**src/rtl/instruction_loader.sv**
```systemverilog
// Writer side of the byte-wide little-endian instruction memory: accepts 32-bit
// words on a valid/ready stream and emits them as four consecutive byte writes.
module instruction_loader #(
  parameter int unsigned MEM_BYTES = 4096,
  parameter int unsigned CNT_W     = 16
) (
  input  logic             clk,
  input  logic             reset,
  input  logic             start,
  input  logic [63:0]      base_addr,
  input  logic             word_valid,
  input  logic [31:0]      word_data,
  input  logic             word_last,
  output logic             word_ready,
  output logic             mem_we,
  output logic [63:0]      mem_addr,
  output logic [7:0]       mem_wdata,
  output logic             busy,
  output logic             done,
  output logic             overflow_err,
  output logic [CNT_W-1:0] word_count
);

  typedef enum logic [2:0] {
    ST_IDLE   = 3'd0,
    ST_ACCEPT = 3'd1,
    ST_WRITE  = 3'd2,
    ST_DONE   = 3'd3,
    ST_ERROR  = 3'd4
  } state_t;

  localparam logic [63:0] LAST_ADDR = 64'(MEM_BYTES - 1);

  state_t             state_r, state_s;
  logic [63:0]        ptr_r, ptr_s;
  logic [31:0]        data_r, data_s;
  logic               last_r, last_s;
  logic [1:0]         idx_r, idx_s;
  logic [CNT_W-1:0]   count_r, count_s;

  logic               word_ready_r, word_ready_s;
  logic               mem_we_r, mem_we_s;
  logic [63:0]        mem_addr_r, mem_addr_s;
  logic [7:0]         mem_wdata_r, mem_wdata_s;
  logic               busy_r, busy_s;
  logic               done_r, done_s;
  logic               err_r, err_s;

  function automatic logic [7:0] byte_sel(input logic [31:0] w, input logic [1:0] i);
    case (i)
      2'd0:    byte_sel = w[7:0];
      2'd1:    byte_sel = w[15:8];
      2'd2:    byte_sel = w[23:16];
      2'd3:    byte_sel = w[31:24];
      default: byte_sel = 8'd0;
    endcase
  endfunction

  // Next-state and datapath register update
  always_comb begin
    state_s = state_r;
    ptr_s   = ptr_r;
    data_s  = data_r;
    last_s  = last_r;
    idx_s   = idx_r;
    count_s = count_r;
    case (state_r)
      ST_IDLE, ST_DONE, ST_ERROR: begin
        if (start) begin
          ptr_s   = base_addr & ~64'd3;
          count_s = '0;
          idx_s   = 2'd0;
          state_s = ST_ACCEPT;
        end else begin
          state_s = state_r;
        end
      end
      ST_ACCEPT: begin
        if (word_valid && word_ready_r) begin
          if (ptr_r + 64'd3 > LAST_ADDR) begin
            state_s = ST_ERROR;
          end else begin
            data_s  = word_data;
            last_s  = word_last;
            idx_s   = 2'd0;
            state_s = ST_WRITE;
          end
        end else begin
          state_s = state_r;
        end
      end
      ST_WRITE: begin
        if (idx_r == 2'd3) begin
          ptr_s   = ptr_r + 64'd4;
          count_s = count_r + CNT_W'(1);
          idx_s   = 2'd0;
          state_s = last_r ? ST_DONE : ST_ACCEPT;
        end else begin
          idx_s = idx_r + 2'd1;
        end
      end
      default: begin
        state_s = ST_IDLE;
        ptr_s   = 64'd0;
        idx_s   = 2'd0;
      end
    endcase
  end

  // Output values decoded from the upcoming state so outputs come straight from flops
  always_comb begin
    word_ready_s = 1'b0;
    mem_we_s     = 1'b0;
    mem_addr_s   = 64'd0;
    mem_wdata_s  = 8'd0;
    busy_s       = 1'b0;
    done_s       = 1'b0;
    err_s        = 1'b0;
    case (state_s)
      ST_ACCEPT: begin
        word_ready_s = 1'b1;
        busy_s       = 1'b1;
      end
      ST_WRITE: begin
        mem_we_s    = 1'b1;
        busy_s      = 1'b1;
        mem_addr_s  = ptr_s + {62'd0, idx_s};
        mem_wdata_s = byte_sel(data_s, idx_s);
      end
      ST_DONE:  done_s = 1'b1;
      ST_ERROR: err_s  = 1'b1;
      ST_IDLE:  busy_s = 1'b0;
      default:  busy_s = 1'b0;
    endcase
  end

  // State, datapath and output registers with synchronous reset
  always_ff @(posedge clk) begin
    if (reset) begin
      state_r      <= ST_IDLE;
      ptr_r        <= 64'd0;
      data_r       <= 32'd0;
      last_r       <= 1'b0;
      idx_r        <= 2'd0;
      count_r      <= '0;
      word_ready_r <= 1'b0;
      mem_we_r     <= 1'b0;
      mem_addr_r   <= 64'd0;
      mem_wdata_r  <= 8'd0;
      busy_r       <= 1'b0;
      done_r       <= 1'b0;
      err_r        <= 1'b0;
    end else begin
      state_r      <= state_s;
      ptr_r        <= ptr_s;
      data_r       <= data_s;
      last_r       <= last_s;
      idx_r        <= idx_s;
      count_r      <= count_s;
      word_ready_r <= word_ready_s;
      mem_we_r     <= mem_we_s;
      mem_addr_r   <= mem_addr_s;
      mem_wdata_r  <= mem_wdata_s;
      busy_r       <= busy_s;
      done_r       <= done_s;
      err_r        <= err_s;
    end
  end

  assign word_ready   = word_ready_r;
  assign mem_we       = mem_we_r;
  assign mem_addr     = mem_addr_r;
  assign mem_wdata    = mem_wdata_r;
  assign busy         = busy_r;
  assign done         = done_r;
  assign overflow_err = err_r;
  assign word_count   = count_r;

endmodule
```
**config.mk**
```make
export PLATFORM = ihp-sg13g2
export DESIGN_NAME = instruction_loader
export DESIGN_NICKNAME = d
export VERILOG_FILES = /design/src/rtl/instruction_loader.sv
export SDC_FILE = /design/constraint.sdc
export NUM_CORES = 1
export LEC_CHECK = 0
export ABC_AREA = 1
export BUFFER_PORTS_ARGS = -buffer_cell sg13g2_buf_2
export CORE_MARGIN = 20
export CORE_UTILIZATION = 46
export DETAILED_ROUTE_END_ITERATION = 8
export HOLD_SLACK_MARGIN = 0.05
export PLACE_DENSITY = 0.75
export REMOVE_ABC_BUFFERS = 1
export SYNTH_ARGS = -nofsm -noshare
export SYNTH_HDL_FRONTEND = slang
export SYNTH_SLANG_ARGS = --single-unit
```
**constraint.sdc**
```tcl
create_clock -name clk -period 2.85 [get_ports clk]
set_input_delay 0.1425 -clock clk [delete_from_list [all_inputs] [get_ports clk]]
set_output_delay 0.1425 -clock clk [all_outputs]
set_load 0.005 [all_outputs]
```
==> out/results.txt, run 1 <==
final worst slack: -0.350 ns
Synth top cells by count: nor2_1, nand2_1, dfrbpq_1
Post-Syn Instances: 1711
post-layout minimum cycle time: 3.20 ns
Vias/cell: 5.62
synth warn: 1
path category of the worst min-delay check: in -> reg
CP endpoint kind: register
share of cells above drive strength 1: 0.231
worst endpoint required time: 3.10 ns
RSZ-0062 raised after global routing: yes
largest net degree at the start of global routing: 17
count leader, synth: nor2_1
Multi-input gate area: 11800 sq um
register bit total from synthesis: 194
outcome: complete, but fails checks
dpl ws: -0.374 ns
skew final: 0.00906 ns
Metal4 usage: 0.0156
Slew @ Worst Pin: 0.347 ns
first-pass GRT wire length: 99800 um
PnR Total Power: 7.05 mW
DP HPWL: 52900 um
First DRT Iteration DRCs: 1080
Area contributors post-synth: dfrbpq_1, nor2_1, nand2_1
Layout area overhead: 46.7%
busiest grt layer: Metal2
H-Tree Depth: 5
PD cells: 216 nW/um^2
num rows: 57
antenna violations before repair: 0
Max IR drop VDD: 5.71 mV
starting density of the core: 0.470
critical path peak fanout: 5
vias in the first global route: 14379
most used cell, CP: nor2_2
Max stage delay cell, worst path: dfrbpq_1
final max-slew violation count: 0
CP max stage delay: 0.19 ns
GRT Total Usage: 0.127
Slew HR: 0.862
sequential fraction of the synthesis area: 0.427
ANT nets after route: 0
clock transition at the registers of the reported paths: 0.03 ns
fillcell total: 2353
crit path DAT: 3.45 ns
# Max-Cap Violations: 0
Netlist cell types: 36
Routed WL per cell: 25.4 um
Post-Route WL: 69000 um
critical setup path kind: reg -> reg
die height: 260 um
PortBufs: 191
Largest delay share family, worst path: simple AND/OR/NAND/NOR gates
worst-skew pair later-pin latency: 0.38 ns
Clock Tree Buf Depth: 3
Final Hold Fails: 0
grt total ovfl: 0
Synth top area share: 0.427
Main synth FF type: dfrbpq_1
nets: 2814
highest clock rate: 313 MHz
cell taking the most area after synthesis: dfrbpq_1
Root Buffer: buf_8
1st-pass router iterations: 5
Core Region: 47400 sq um
DRC Markers: 0
global-route Metal3 utilization: 0.199
final setup fails: 58
startpoint types: register
WHS: 0.0726 ns
Metal2 Use GR: 0.305
# clock sinks: 194
CTS tree: built
final worst-path cycle share: 1.12
syn avg cell area: 13.0 sq um
failing checks: fanout limit, setup timing
Buf/Inv on CP: 3
DIE WIDTH: 260 um
flip-flop and latch area: 9540 sq um
synthesized area: 22300 sq um
CTS buffer count: 49
die area: 67600 sq um
# diodes: 0
Tapcells: 0
Vias: 15240
Top-Level Pins: 194
max-fanout violation count: 1
LEAKAGE: 1120 nW
placer congestion estimate: 0.621
==> cell families after synthesis <==
| kind of cell | count (synthesis) | share of synthesized area |
|---|---|---|
| AND/OR/NAND/NOR | 1021 | 0.378 |
| buffers and inverters | 261 | 0.0808 |
| AO/OA/AOI/OAI | 195 | 0.0884 |
| flip-flops | 194 | 0.427 |
| XOR/XNOR | 38 | 0.0248 |
| multiplexers | 1 | 0.000815 |
| other | 1 | 0.000326 |
==> repair_timing <==
item,CTS,global route
setup buffers,69,48
gates resized for setup,120,168
pin swaps,50,53
endpoints found under the setup margin,50,71
endpoints found under the hold margin,43,0
hold buffers,41,0
==> path summary, 6_finish.rpt <==
path	startpoint	to	slack (ns)	cells after the start
worst max-delay path	ptr_r[8]	mem_addr[57]	-0.35	28
worst min-delay path	base_addr[58]	ptr_r[58]	0.07	3
worst max register to register	ptr_r[8]	mem_addr[57]	-0.35	28
worst min register to register	last_r	last_r	0.30	2
==> layer usage <==
metal / part of all wire / wire, um
Metal5: 0.0036 / 248
Metal4: 0.10 / 7160
Metal3: 0.42 / 29300
Metal2: 0.47 / 32300
==> sequential cells by signal (all words and copies together), names as in the netlist <==
| signal | count |
|---|---|
| ptr_r | 64 |
| word_ready | 1 |
| mem_addr | 64 |
| mem_wdata | 8 |
| data_r | 32 |
| mem_we | 1 |
| last_r | 1 |
| word_count | 16 |
| state_r | 3 |
| idx_r | 2 |
| done | 1 |
| busy | 1 |
==> worst reg2reg max path: cells and delay by family, from the launching register on <==
| family | cells | stage delay [ns] |
|---|---|---|
| simple gates | 21 | 2.16 |
| compound gates | 3 | 0.25 |
| flops | 1 | 0.19 |
| xor+xnor | 1 | 0.12 |
| buf+inv | 3 | 0.34 |
==> stage by stage <==
stage                     utilization  cell area, sq um  TNS (ns)  cells
after floorplan                     -             23000    -88.18   1840
after global placement          0.600             28400     -9.71   2512
after detailed placement        0.600             28400    -10.94   2512
after CTS                       0.667             31600     -3.31   2669
after global routing            0.690             32700    -23.79   2713
final                           0.690             32700    -11.68   2713
==> power by group <==
group / switching, mW / internal (mW) / total (mW)
Clock: 0.872 / 1.67 / 2.54
Combinational: 0.429 / 0.260 / 0.689
Sequential: 0.0413 / 3.77 / 3.82
==> area by class of cell <==
type                            count  share of cell area
Clock inverter                      2            0.000333
Multi-Input combinational cell   1255               0.362
Tie cell                          194              0.0431
Sequential cell                   194               0.292
Clock buffer                       49              0.0461
Timing Repair Buffer              822               0.222
Inverter                          197              0.0351
==> layout by cell type, fill, tap and decap left out, drive strengths merged, types with 51 or more instances in the layout <==
cell    instances
nand2b         59
nor3          112
o21ai          82
inv           199
tiehi         194
nor2          389
buf           830
nand3          62
nand2         293
a21oi          51
dfrbpq        194
(Power assumes the default switching activity.)
==> inputs of run 2 (changes only) <==
Settings changed: REMOVE_ABC_BUFFERS 1 to not set.
==> run 2 against run 1 <==
Via count about the same. Sequential power about the same. Largest power group unchanged. Clock-buffer cell count unchanged. Wire length is essentially flat. First-iteration DRC count rose by 16%. Combinational power down 1%. Flip-flop and latch count stayed put. The run still ends with fanout limit, setup timing unresolved. Clock skew decreased by 0.0010 ns. Critical path type unchanged. Clock power barely moved.
==> out/results.txt, run 2 (synthesized netlist as in run 1, its figures left out) <==
die area: 67600 sq um
R2R cell count: 31
share of cells above drive strength 1: 0.220
dpl cells: 2492
PortBufs: 191
nets: 2798
DIE WIDTH: 260 um
WHS: 0.0693 ns
Max stage delay cell, worst path: dfrbpq_1
crit path DAT: 3.49 ns
# clock sinks: 194
H-Tree Depth: 5
die height: 260 um
worst reg2reg startpoint: ptr_r[9]
CP endpoint: mem_addr[63]
Max IR drop VDD: 6.73 mV
Root Buffer: buf_8
final worst-path cycle share: 1.13
reg2reg end: mem_addr[63]
Core Region: 47400 sq um
skew final: 0.00804 ns
GRT Total Usage: 0.129
DP HPWL: 52100 um
outcome: complete, but fails checks
fin util: 0.681
highest clock rate: 310 MHz
CTS tree: built
DRC Markers: 0
PD cells: 219 nW/um^2
Post-Route WL: 68900 um
vias in the first global route: 14391
Top-Level Pins: 194
placer congestion estimate: 0.630
Largest delay share family, worst path: simple AND/OR/NAND/NOR gates
first-pass GRT wire length: 101000 um
Final Hold Fails: 0
commonest non-fill, non-tap cell in the layout: buf_1
worst-skew pair later-pin latency: 0.38 ns
clock transition at the registers of the reported paths: 0.03 ns
ANT nets after route: 0
worst endpoint required time: 3.11 ns
Reg2Reg Setup Slack: -0.38 ns
critical path peak fanout: 5
flip-flop and latch area: 9560 sq um
starting density of the core: 0.470
RSZ-0062 raised after global routing: yes
Clock Tree Buf Depth: 3
Tapcells: 0
max-fanout violation count: 1
critical setup path kind: reg -> reg
# diodes: 0
path category of the worst min-delay check: in -> reg
LEAKAGE: 1140 nW
CP endpoint kind: register
Routed WL per cell: 25.6 um
Vias/cell: 5.65
Multi-input gate area: 11700 sq um
CP max stage delay: 0.20 ns
num rows: 57
# Max-Cap Violations: 0
fillcell total: 2360
final setup fails: 48
antenna violations before repair: 0
startpoint types: register
commonest cells after routing, fill and taps aside: buf_1, nor2_1, buf_2
First DRT Iteration DRCs: 1257
fin cells: 2697
failing checks: fanout limit, setup timing
final max-slew violation count: 0
grt total ovfl: 0
critical path depth in cells: 31
Slew @ Worst Pin: 0.363 ns
1st-pass router iterations: 5
Vias: 15239
largest net degree at the start of global routing: 17
post-layout minimum cycle time: 3.23 ns
final worst slack: -0.380 ns
Slew HR: 0.855
Buf/Inv on CP: 5
CTS buffer count: 49
total negative slack: -12.15 ns
Worst setup startpoint: ptr_r[9]
Layout area overhead: 44.8%
-- run 2: cell count changes in the layout (fill, tap and decap cells not counted), moves of 6 or more --
cell / delta
nor3_1: +8
dfrbpq_1: -12
inv_2: -7
buf_1: -6
buf_2: -8
dfrbpq_2: +12
a21oi_1: +12
inv_1: +10
buf_8: -9
a21oi_2: -12
nor3_2: -8
-- run 2: timing repair --
item	CTS	global route
hold buffers	46	0
endpoints found under the setup margin	49	75
hold endpoints to repair	47	0
setup buffers	71	47
gates resized for setup	105	144
pin swaps	27	83
-- run 2: stage by stage --
step	worst slack, ns	total power, mW	cell area (sq um)
after global placement	-0.285	4.40	28200
after detailed placement	-0.355	4.42	28200
after global routing	-0.514	7.25	32200
final	-0.380	7.06	32200
after floorplan	0.145	4.17	23700
after CTS	-0.195	7.01	31400
-- run 2: per-layer routing --
metal   global-route usage  up-vias  wire length (um)
Metal2               0.318     6772             32900
Metal4             0.00993       30              6920
Metal1                   -     7425                 -
Metal3               0.200     1012             28900
Metal5                   0        -               240
-- run 2: worst min-delay path: cells and delay by family --
family / cells / cell delay, ns
and+or+nand+nor: 1 / 0.06
AOI/OAI and AO/OA: 1 / 0.11
buffers and inverters: 1 / 0.06
-- run 2: worst min path at each step --
stage	startpoint	endpoint	slack, ns	cells after the start
6_report	base_addr[12]	ptr_r[12]	0.07	3
5_1_grt	base_addr[12]	ptr_r[12]	0.06	3
4_1_cts	base_addr[12]	ptr_r[12]	0.05	3
3_5_place_dp	last_r	last_r	0.28	2
3_3_place_gp	last_r	last_r	0.28	2
2_1_floorplan	last_r	last_r	0.27	2
-- run 2: layout make-up --
type | instances | share of cell area
tie | 194 | 0.0437
sequential | 194 | 0.296
multi-input combinational | 1255 | 0.362
clock inverter | 2 | 0.000338
inverter | 197 | 0.0346
clock buffer | 49 | 0.0467
timing repair buffer | 806 | 0.216
-- run 2: where the power goes --
part / total (mW) / internal, mW / switching (mW)
combinational: 0.682 / 0.263 / 0.419
sequential: 3.82 / 3.78 / 0.0447
clock: 2.55 / 1.67 / 0.881
==> inputs of run 3 (changes only) <==
Settings changed: HOLD_SLACK_MARGIN 0.05 to not set, REMOVE_ABC_BUFFERS set to 1.
==> run 3 against run 2 <==
The flow still finishes with violations (fanout limit, setup timing). Non-clock buffer count increased by 7. Die area unchanged. Flip-flop and latch count unchanged. Wire length decreased by 0.46%. Critical path depth decreased by 3. Register-to-register slack improved by 0.02 ns. Critical endpoint is now mem_addr[57]. Maximum frequency increased by 0.48%. Clock-buffer cell count unchanged. Combinational power about the same. Design area increased by 0.77%. Worst setup slack improved by 0.015 ns. Sequential power about the same.
==> out/results.txt, run 3 (synthesized netlist as in run 1, its figures left out) <==
outcome: complete, but fails checks
failing checks: fanout limit, setup timing
Post-Route WL: 68600 um
critical setup path kind: reg -> reg
Routed WL per cell: 25.4 um
GRT Total Usage: 0.127
Tapcells: 0
nets: 2805
max-fanout violation count: 1
fin cells: 2704
hold depth: 3
R2R cell count: 28
DRC Markers: 0
Layout area overhead: 45.9%
dpl ws: -0.374 ns
path category of the worst min-delay check: in -> reg
LEAKAGE: 1120 nW
Final Hold Fails: 0
final setup fails: 59
First DRT Iteration DRCs: 1083
CP endpoint kind: register
highest clock rate: 311 MHz
WHS: 0.0319 ns
Clock Tree Buf Depth: 3
worst-skew pair later-pin latency: 0.38 ns
starting density of the core: 0.470
Core Region: 47400 sq um
CTS buffer count: 49
Vias/cell: 5.59
Max IR drop VDD: 5.82 mV
placer congestion estimate: 0.621
dpl cells: 2512
crit path DAT: 3.46 ns
PD cells: 217 nW/um^2
grt total ovfl: 0
largest net degree at the start of global routing: 17
DIE WIDTH: 260 um
most used cell, CP: nor2_2
# Max-Cap Violations: 0
vias in the first global route: 14368
# clock sinks: 194
PortBufs: 191
CP max stage delay: 0.19 ns
Vias: 15104
H-Tree Depth: 5
first-pass GRT wire length: 99700 um
Top-Level Pins: 194
final worst slack: -0.365 ns
die height: 260 um
ANT nets after route: 0
RSZ-0062 raised after global routing: yes
clock transition at the registers of the reported paths: 0.03 ns
worst endpoint required time: 3.10 ns
CTS tree: built
share of cells above drive strength 1: 0.228
commonest cells after routing, fill and taps aside: buf_1, nor2_1, buf_2
post-layout minimum cycle time: 3.21 ns
# diodes: 0
DP HPWL: 52900 um
1st-pass router iterations: 5
Slew @ Worst Pin: 0.350 ns
final worst-path cycle share: 1.13
commonest non-fill, non-tap cell in the layout: buf_1
Slew HR: 0.861
die area: 67600 sq um
num rows: 57
Root Buffer: buf_8
skew final: 0.00738 ns
antenna violations before repair: 0
critical path peak fanout: 5
startpoint types: register
final max-slew violation count: 0
Max stage delay cell, worst path: dfrbpq_2
run 3: area by class of cell:
cell class	instances	area, sq um
tie	194	1410
clock buffer	49	1500
inverter	197	1140
timing repair buffer	813	7100
sequential	194	9530
fill	2367	14900
clock inverter	2	10.9
multi-input combinational	1255	11800
run 3: routing by layer:
metal	global-route usage	up-vias	wire length, um
Metal5	0.000456	-	234
Metal4	0.0153	24	6910
Metal3	0.198	936	29100
Metal2	0.307	6704	32300
Metal1	-	7440	-
run 3: worst max-delay path, delay by kind of cell, from the launching register on:
kind,cells,cell delay [ns]
AO/OA/AOI/OAI,3,0.25
XOR/XNOR,1,0.13
buffers and inverters,3,0.34
flip-flops,1,0.19
AND/OR/NAND/NOR,21,2.16
run 3: path summary, 6_finish.rpt:
path | startpoint | end | slack (ns)
hold / removal | base_addr[49] | ptr_r[49] | 0.03
setup reg to reg | ptr_r[0] | mem_addr[57] | -0.36
setup / recovery | ptr_r[0] | mem_addr[57] | -0.36
hold reg to reg | last_r | last_r | 0.29
run 3: what timing repair did:
item / CTS / global route
resized for setup: 120 / 157
setup endpoints to repair: 50 / 71
hold buffers: 33 / 0
endpoints found under the hold margin: 35 / 0
pin swaps: 50 / 54
setup buffers: 69 / 47
run 3: power by group:
| group | switching (mW) | total, mW | internal (mW) |
|---|---|---|---|
| Sequential | 0.0400 | 3.81 | 3.77 |
| Combinational | 0.426 | 0.680 | 0.254 |
| Clock | 0.872 | 2.54 | 1.67 |
| Total | 1.34 | 7.04 | 5.70 |
run 3: through the flow:
stage | utilization | power [mW] | instance area (sq um) | TNS (ns)
final | 0.686 | 7.04 | 32500 | -12.20
after global routing | 0.686 | 7.24 | 32500 | -24.54
after CTS | 0.665 | 7.01 | 31500 | -3.31
after detailed placement | 0.600 | 4.42 | 28400 | -10.94
after global placement | 0.600 | 4.42 | 28400 | -9.71
after floorplan | - | 4.13 | 23000 | -88.18
